$ cat config.mk
export PLATFORM = asap7
export DESIGN_NAME = operand_fetch_stage
export DESIGN_NICKNAME = d
export VERILOG_FILES = /design/src/rtl/operand_fetch_stage.sv
export SDC_FILE = /design/constraint.sdc
export NUM_CORES = 1
export LEC_CHECK = 0
export BUFFER_PORTS_ARGS = -buffer_cell BUFx2_ASAP7_75t_R
export CORE_MARGIN = 0.5
export CORE_UTILIZATION = 54
export CORNER = BC
export CTS_BUF_LIST = BUFx8_ASAP7_75t_R
export DETAILED_ROUTE_END_ITERATION = 7
export HOLD_SLACK_MARGIN = 5.0
export PLACE_DENSITY_LB_ADDON = 0.08
export SYNTH_ARGS = -nofsm -noshare
export SYNTH_HDL_FRONTEND = slang
export SYNTH_SLANG_ARGS = --single-unit
$ cat constraint.sdc
# times in ps, capacitances in fF
create_clock -name clk -period 265 [get_ports clk]
set_clock_uncertainty 20 [all_clocks]
set_input_delay 26.5 -clock clk [delete_from_list [all_inputs] [get_ports clk]]
set_output_delay 26.5 -clock clk [all_outputs]
set_load 0.5 [all_outputs]
$ cat src/rtl/operand_fetch_stage.sv
// Operand fetch stage: per-lane register file read, completion bypass at
// accept time, and a two-entry (head + skid) buffer per lane that decouples
// each lane's execution pipeline from the others.
//
// Handshake: a transfer happens on a rising edge where valid && ready are
// both high. in_ready is a registered "fewer than two entries held"
// signal and never depends on in_valid. out_valid means the head entry is
// occupied; head contents do not change while out_valid && !out_ready.
module operand_fetch_stage #(
    parameter int LANES       = 3,
    parameter int SRCS        = 4,
    parameter int PREG_W      = 5,
    parameter int DATA_W      = 8,
    parameter int CMPLT_PORTS = 6,
    parameter int PAYLOAD_W   = 32
) (
    input  logic                            clk,
    input  logic                            rst,
    input  logic                            flush,
    input  logic [LANES-1:0]                in_valid,
    output logic [LANES-1:0]                in_ready,
    input  logic [LANES*SRCS*PREG_W-1:0]    in_src_tags,
    input  logic [LANES*PAYLOAD_W-1:0]      in_payload,
    output logic [LANES*SRCS*PREG_W-1:0]    rf_rd_addr,
    input  logic [LANES*SRCS*DATA_W-1:0]    rf_rd_data,
    input  logic [CMPLT_PORTS-1:0]          cmplt_valid,
    input  logic [CMPLT_PORTS*PREG_W-1:0]   cmplt_tag,
    input  logic [CMPLT_PORTS*DATA_W-1:0]   cmplt_val,
    output logic [LANES-1:0]                out_valid,
    input  logic [LANES-1:0]                out_ready,
    output logic [LANES*SRCS*DATA_W-1:0]    out_operands,
    output logic [LANES*PAYLOAD_W-1:0]      out_payload
);

    localparam int OPS_W = SRCS * DATA_W;

    // Register file is read directly with the incoming source tags.
    assign rf_rd_addr = in_src_tags;

    for (genvar l = 0; l < LANES; l++) begin : g_lane
        logic [1:0]           r_count;
        logic                 r_in_ready;
        logic [OPS_W-1:0]     r_head_ops;
        logic [OPS_W-1:0]     r_skid_ops;
        logic [PAYLOAD_W-1:0] r_head_pay;
        logic [PAYLOAD_W-1:0] r_skid_pay;

        logic [OPS_W-1:0]     w_capt_ops;
        logic [PAYLOAD_W-1:0] w_in_pay;
        logic                 w_accept;
        logic                 w_deq;
        logic [1:0]           w_count_nxt;
        logic                 w_load_head_new;
        logic                 w_load_head_skid;
        logic                 w_load_skid;

        assign w_in_pay = in_payload[l*PAYLOAD_W +: PAYLOAD_W];

        // Operand selection per source: tag 0 reads as zero, otherwise the
        // lowest-numbered matching completion port wins over the RF value.
        // Ports are scanned from high to low so the lowest match is written last.
        always_comb begin
            w_capt_ops = '0;
            for (int s = 0; s < SRCS; s++) begin
                w_capt_ops[s*DATA_W +: DATA_W] = rf_rd_data[(l*SRCS+s)*DATA_W +: DATA_W];
                for (int p = CMPLT_PORTS - 1; p >= 0; p--) begin
                    if (cmplt_valid[p] &&
                        (cmplt_tag[p*PREG_W +: PREG_W] == in_src_tags[(l*SRCS+s)*PREG_W +: PREG_W])) begin
                        w_capt_ops[s*DATA_W +: DATA_W] = cmplt_val[p*DATA_W +: DATA_W];
                    end
                end
                if (in_src_tags[(l*SRCS+s)*PREG_W +: PREG_W] == '0) begin
                    w_capt_ops[s*DATA_W +: DATA_W] = '0;
                end
            end
        end

        // Flush suppresses acceptance so nothing presented during it survives.
        assign w_accept = in_valid[l] & r_in_ready & ~flush;
        assign w_deq    = (r_count != 2'd0) & out_ready[l];

        // Occupancy update and the data moves it implies.
        always_comb begin
            w_count_nxt      = r_count;
            w_load_head_new  = 1'b0;
            w_load_head_skid = 1'b0;
            w_load_skid      = 1'b0;
            case (r_count)
                2'd0: begin
                    if (w_accept) begin
                        w_count_nxt     = 2'd1;
                        w_load_head_new = 1'b1;
                    end
                end
                2'd1: begin
                    if (w_accept && w_deq) begin
                        w_load_head_new = 1'b1;
                    end else if (w_accept) begin
                        w_count_nxt = 2'd2;
                        w_load_skid = 1'b1;
                    end else if (w_deq) begin
                        w_count_nxt = 2'd0;
                    end
                end
                2'd2: begin
                    // in_ready is low here, so only a dequeue can happen.
                    if (w_deq) begin
                        w_count_nxt      = 2'd1;
                        w_load_head_skid = 1'b1;
                    end
                end
                default: begin
                    w_count_nxt = 2'd0;
                end
            endcase
            if (flush) begin
                w_count_nxt = 2'd0;
            end
        end

        // Occupancy and registered ready.
        always_ff @(posedge clk or negedge rst) begin
            if (!rst) begin
                r_count    <= 2'd0;
                r_in_ready <= 1'b1;
            end else begin
                r_count    <= w_count_nxt;
                r_in_ready <= (w_count_nxt != 2'd2);
            end
        end

        // Head and skid storage; captured values are frozen once written.
        always_ff @(posedge clk or negedge rst) begin
            if (!rst) begin
                r_head_ops <= '0;
                r_head_pay <= '0;
                r_skid_ops <= '0;
                r_skid_pay <= '0;
            end else if (!flush) begin
                if (w_load_head_new) begin
                    r_head_ops <= w_capt_ops;
                    r_head_pay <= w_in_pay;
                end else if (w_load_head_skid) begin
                    r_head_ops <= r_skid_ops;
                    r_head_pay <= r_skid_pay;
                end
                if (w_load_skid) begin
                    r_skid_ops <= w_capt_ops;
                    r_skid_pay <= w_in_pay;
                end
            end
        end

        assign in_ready[l]                             = r_in_ready;
        assign out_valid[l]                            = (r_count != 2'd0);
        assign out_operands[l*OPS_W +: OPS_W]          = r_head_ops;
        assign out_payload[l*PAYLOAD_W +: PAYLOAD_W]   = r_head_pay;
    end

endmodule

---- Word-level counts from Yosys, hierarchy flattened ----
Index checks and enable logic that the tools add are counted.
storage, ports and cells
  input port bits ......................... 345
  register bits ........................... 393
  word-level logic and storage cells ...... 349
  output and inout port bits .............. 258
cells by class
  equal/unequal tests ..................... 81
  reductions and logical operators ........ 102
  bitwise logic cells ..................... 10
  mux-type cells .......................... 138
operators with widths
  operator                                             number
  two-way mux 8 bit                                    84
  two-way mux 32 bit                                   12
  equality test 5 bit                                  72
  logical AND 1 bit                                    75
  zero test 5 bit                                      12
  two-way mux 2 bit                                    18
  two-way mux 1 bit                                    18
  case mux 2 bit (3 select lines)                      3
  AND reduction 2 bit                                  6
  nonzero test 2 bit                                   6
  AND 1 bit                                            9
  equality test 2 x 1 -> 1 bit, second input constant  3
  equality test 2 bit, second input constant           3
  zero test 2 bit                                      3
  != test 2 bit, second input constant                 3
  case mux 1 bit (2 select lines)                      3
  inverter 1 bit                                       1

---- Longest topological paths before layout ----
  word-level depth ........................ 10
  gate-level depth with buffers ........... 10
  mapped depth without buffers ............ 7

---- Worst setup path after synthesis ----
Ideal clock, no wire load.
  path type ............................... flip-flop to flip-flop
  from .................................... register g_lane[0].r_count[0]
  to ...................................... register g_lane[0].r_head_pay[11]
  period minus slack after synthesis ...... 255.7 ps
  library setup time ...................... 15.2 ps
  data required time ...................... 229.8 ps
  slack ................................... 9.3 ps
  arrival time ............................ 220.5 ps
  cell stages (with the launch flop) ...... 9
  buffers on the path ..................... 4
  cell sequence ........................... DFFASRHQNx1 > NOR2x1 > OR4x1 > AO21x1 > BUFx3 > BUFx3 > BUFx3 > BUFx2 > AOI21x1
between the ends
  word-level cells in the longest chain between the ends .. 7
  elaborated cells on any way between the ends .. 13
  classes of those cells .................. 2 x eq/ne; 5 x mux; 1 x bitwise; 5 x reduce/logical
RTL lines
  what                                  RTL line  source
  start, declared                       41        logic [1:0] r_count;
  start signal, assigned                127       r_count <= w_count_nxt;
  nonzero test 2 bit                    80        assign w_deq = (r_count != 2'd0) & out_ready[l];
  AND 1 bit                             80
  logical AND 1 bit                     96        if (w_accept && w_deq) begin
  two-way mux 1 bit                     96
  case mux 1 bit (2 select lines)       88        case (r_count)
  nonzero test 2 bit (no source line)   --
  AND reduction 2 bit (no source line)  --
  end signal, assigned                  142       r_head_pay <= w_in_pay;
  end signal, assigned                  145       r_head_pay <= r_skid_pay;
  end, declared                         45        logic [PAYLOAD_W-1:0] r_head_pay;
Several ways; a longest one is shown, not always the timed one.
A chain may end at the register's enable or synchronous reset.

---- Worst setup path after layout ----
  from .................................... register g_lane[0].r_in_ready
  to ...................................... register g_lane[0].r_skid_ops[16]
between the ends
  word-level cells in the longest chain between the ends .. 6
  elaborated cells on any way between the ends .. 7
  classes of those cells .................. 3 x mux; 2 x bitwise; 2 x reduce/logical
RTL lines
  what                                                           RTL line  source
  start, declared                                                42        logic r_in_ready;
  start signal, assigned                                         128       r_in_ready <= (w_count_nxt != 2'd2);
  AND 1 bit (*) (2 in series)                                    79        assign w_accept = in_valid[l] & r_in_ready & ~flush;
  two-way mux 1 bit / logical AND 1 bit (equally long branches)  98, 96
  two-way mux 1 bit (*)                                          96
  two-way mux 1 bit (*)                                          88
  AND reduction 2 bit (no source line) (*)                       --
  end signal, assigned                                           148       r_skid_ops <= w_capt_ops;
  end, declared                                                  44        logic [OPS_W-1:0] r_skid_ops;
Every way passes the cells marked *; elsewhere a longest branch is shown, timed or not.

==> qor.csv <==
stage,metric,value,unit
die,Die H,30.7,um
sta,Worst-Margin Slew,232,ps
die,cell row count,109,
die,die area,943,um2
place,number of port buffers,602,
pwr,Switching Fraction,0.324,
setup_path,CP required,303,ps
synth,post-synthesis sequential area ratio,0.313,
clocking,root buffer cell,BUFx8,
pwr,Power Total,8.87,mW
setup_path,CP peak stage delay,39,ps
setup_path,Reg-to-Reg Start,g_lane[0].r_in_ready$_DFF_PN1_,
pwr,Comb pwr share,0.427,
layout,Area Growth Syn to Fin,26.5,%
pwr,Power Internal,6.00,mW
detailed_routing,Routed Antenna Nets,0,
synth,asr flop ratio synth,1.00,
synth,"Top FF cell, synth",DFFASRHQNx1,
detailed_routing,Post-Route WL,15100,um
layout,final cell count without fillers,5387,
synth,Avg Inst Size Synth,0.135,um2
pwr,switching pwr,2.87,mW
worst_hold_path,Hold WC Path Type,primary input to flip-flop,
setup_path,"critical path fanouts, max",48,
grt,largest net degree at the start of global routing,65,
place,gpl congestion,0.657,
detailed_routing,Vias/cell,8.11,
setup_path,critical path buffer and inverter count,4,
worst_hold_path,min-delay src,in_payload[3],
clocking,Sink Count,393,
setup_path,"CP delay by family, top",buffers and inverters,
grt,GRT overflow,0,
clocking,number of setup buffers added after CTS,0,
setup_path,WS Path Type,flip-flop to flip-flop,
synth,post-synthesis register bit count,393,
synth,Adder-Cell Fraction of Synth Area,0,
pwr,Worst VDD drop,6.70,mV
sta,Final period util,0.963,
clocking,"Reg clk slew, reported paths",13,ps
synth,Yosys Warn Count,1,
die,Ports,603,
sta,RSZ-0062 raised after global routing,false,
pwr,sequential power share,0.383,
detailed_routing,DRT Pass-1 Iters,6,
layout,nets@finish,5428,
sta,"Hold Vio Cnt, Final",0,
layout,Fillers,4571,
run,Max-Cap Viols,0,
pwr,Power Dens Cells,14700,mW/mm2
setup_path,CP Cell Sequence,INVx1 -> AND2x2 -> AND3x1 -> BUFx3 -> NAND2x1 -> BUFx6f -> AO221x1 -> BUFx2 -> OA21x2,
clocking,CTS tree,built,
clocking,H-tree depth,2,
synth,Synth Cell Area,476,um2
place,total placed cells including tap cells,4688,
grt,global router's overall resource usage,0.187,
synth,Mapped Cells,3518,
pwr,clock share of power,0.189,
place,hpwl dp,11000,um
setup_path,CP startpoint,g_lane[0].r_in_ready$_DFF_PN1_,
detailed_routing,Post-route DRC,0,
detailed_routing,wire per inst,2.80,um
synth,combinational family with the most area after synthesis,compound AO/OA/AOI/OAI gates,
clocking,Inserted Clock Buffers,42,
run_status,outcome,completed,
setup_path,"Arr. time, crit path",293,ps
detailed_routing,DR vias,43700,
sta,max frequency,3920,MHz
clocking,Clock Latency Late Sink,64,ps
detailed_routing,DRT iter0 DRCs,1344,
layout,share of layout cells above drive strength 1,0.515,
sta,worst hold margin,8.32,ps
synth,post-synthesis compound-gate area fraction,0.308,
sta,Setup Viol. Count Final,0,
setup_path,slowest CP cell,DFFASRHQNx1,
die,die span in x,30.7,um
grt,global-route wire length before repair,21800,um
die,core area,872,um2
layout,# diodes,0,
synth,synth unique cells,49,
sta,min cycle time layout,255,ps
synth,XOR/XNOR share of the synthesized area,0.105,
clocking,maximum clock path buffer count,3,
grt,vias in the first global route,37600,
setup_path,CP Capture Type,flip-flop,
sta,"Slew Viols, Final",0,
synth,simple-gate portion of the synthesized area,0.185,
die,Initial Util,0.546,
setup_path,startpoint types,flip-flop,
sta,Rel. slew slack,0.276,
pwr,Leak,337,nW
-- cells in the mapped netlist (all sizes together), types with 58 or more instances --
master     instances  area (um2)
AND3             121        10.8
AO221            101        14.7
AND4              75        7.67
XOR2             105        16.9
OA211            147        17.1
AOI211            69        12.1
XNOR2            206        33.1
OA31              58        12.7
OR3               70        6.12
NOR2             136        12.1
OA21             228        23.3
AOI21             66        7.70
AND2             204        18.0
DFFASRHQN        393         149
AO222             79        13.8
BUF              377        29.4
AO21             307        26.9
NAND2            240        21.1
INV              297        13.1
-- final cells by class --
| class | count | area (um2) | share of cell area |
|---|---|---|---|
| Tap cell | 273 | 7.96 | 0.0132 |
| Tie cell | 393 | 17.2 | 0.0285 |
| Clock inverter | 24 | 1.18 | 0.00196 |
| Clock buffer | 51 | 8.92 | 0.0148 |
| Multi-Input combinational cell | 2450 | 285 | 0.473 |
| Timing Repair Buffer | 1506 | 120 | 0.199 |
| Sequential cell | 393 | 149 | 0.247 |
| Inverter | 297 | 13.1 | 0.0217 |
-- logic make-up after synthesis --
group / count (synthesis)
flip-flops: 393
AO/OA/AOI/OAI: 1181
buffers and inverters: 674
XOR/XNOR: 311
AND/OR/NAND/NOR: 958
other: 1
-- power by group through the flow --
stage               clock network, mW  registers [mW]  logic [mW]
CTS                              1.68            3.38        3.72
finish                           1.68            3.40        3.79
global route                     1.75            3.43        3.93
detailed placement                  0            3.43        3.38
global placement                    0            3.42        3.36
floorplan                           0            3.38        2.52
-- layer usage --
layer	share of wire	GRT usage	vias to the layer above	wire length [um]
M1	-	-	15300	-
M6	0.00093	0	4	14
M7	0	0	-	0
M4	0.14	0.0483	686	2090
M2	0.32	0.420	23500	4800
M5	0.045	0.0482	16	683
M3	0.50	0.393	4160	7520
-- sequential cells by signal, summed over array words and instances (netlist names) --
name	flops
g_lane.r_skid_pay	96
g_lane.r_head_ops	96
g_lane.r_head_pay	96
g_lane.r_in_ready	3
g_lane.r_count	6
g_lane.r_skid_ops	96
-- cell usage in the layout, fill, tap and decap left out, types with 24 or more instances in the layout --
cell and instances:
INVx1 310, AND2x2 202, BUFx2 1225, OA31x2 58
BUFx3 192, AO222x2 79, OA21x2 228, OA211x2 147
AND3x1 118, OR3x1 70, DFFASRHQNx1 393, AO221x1 101
NAND2x1 238, BUFx6f 85, AO22x1 37, XNOR2x2 205
AO32x1 24, AND4x1 72, OR4x1 49, XOR2x2 103
AOI211x1 69, OR5x1 28, AOI21x1 66, TIEHIx1 393
AOI22x1 26, NOR2x1 132, AO21x1 306, BUFx8 52
-- through the flow --
stage / util / setup slack (ps) / setup TNS [ps] / instance area [um2]
after floorplan: - / 9.29 / 0 / 494
after global placement: 0.627 / -14.1 / -1065 / 547
after CTS: 0.690 / 14.5 / 0 / 602
after global routing: 0.691 / 2.90 / 0 / 602
after detailed placement: 0.627 / -15.3 / -1193 / 547
final: 0.691 / 9.80 / 0 / 602
-- path summary, 6_finish.rpt --
kind / end / slack [ps] / cells after the start
max in group asynchronous: g_lane[2].r_in_ready$_DFF_PN1_ / 77 / 6
setup / recovery: g_lane[0].r_skid_ops[16]$_DFFE_PN0P_ / 10 / 9
hold / removal: g_lane[0].r_skid_pay[3]$_DFFE_PN0P_ / 8 / 6
setup reg to reg: g_lane[0].r_skid_ops[16]$_DFFE_PN0P_ / 10 / 9
min in group asynchronous: g_lane[2].r_head_pay[6]$_DFFE_PN0P_ / 17 / 6
hold reg to reg: g_lane[0].r_head_pay[10]$_DFFE_PN0P_ / 19 / 1
-- worst register-to-register path: stages, from the launching register on --
cell         delay [ps]
DFFASRHQNx1          39
INVx1                17
AND2x2               22
AND3x1               21
BUFx3                20
NAND2x1              13
BUFx6f               23
AO221x1              45
BUFx2                14
OA21x2               16
-- what timing repair did --
item | 4_1_cts | 5_1_grt
resized for setup | 0 | 0
hold buffers | 623 | 1
endpoints found under the hold margin | 690 | 1
Note: power is estimated with default switching activity, not from simulation.
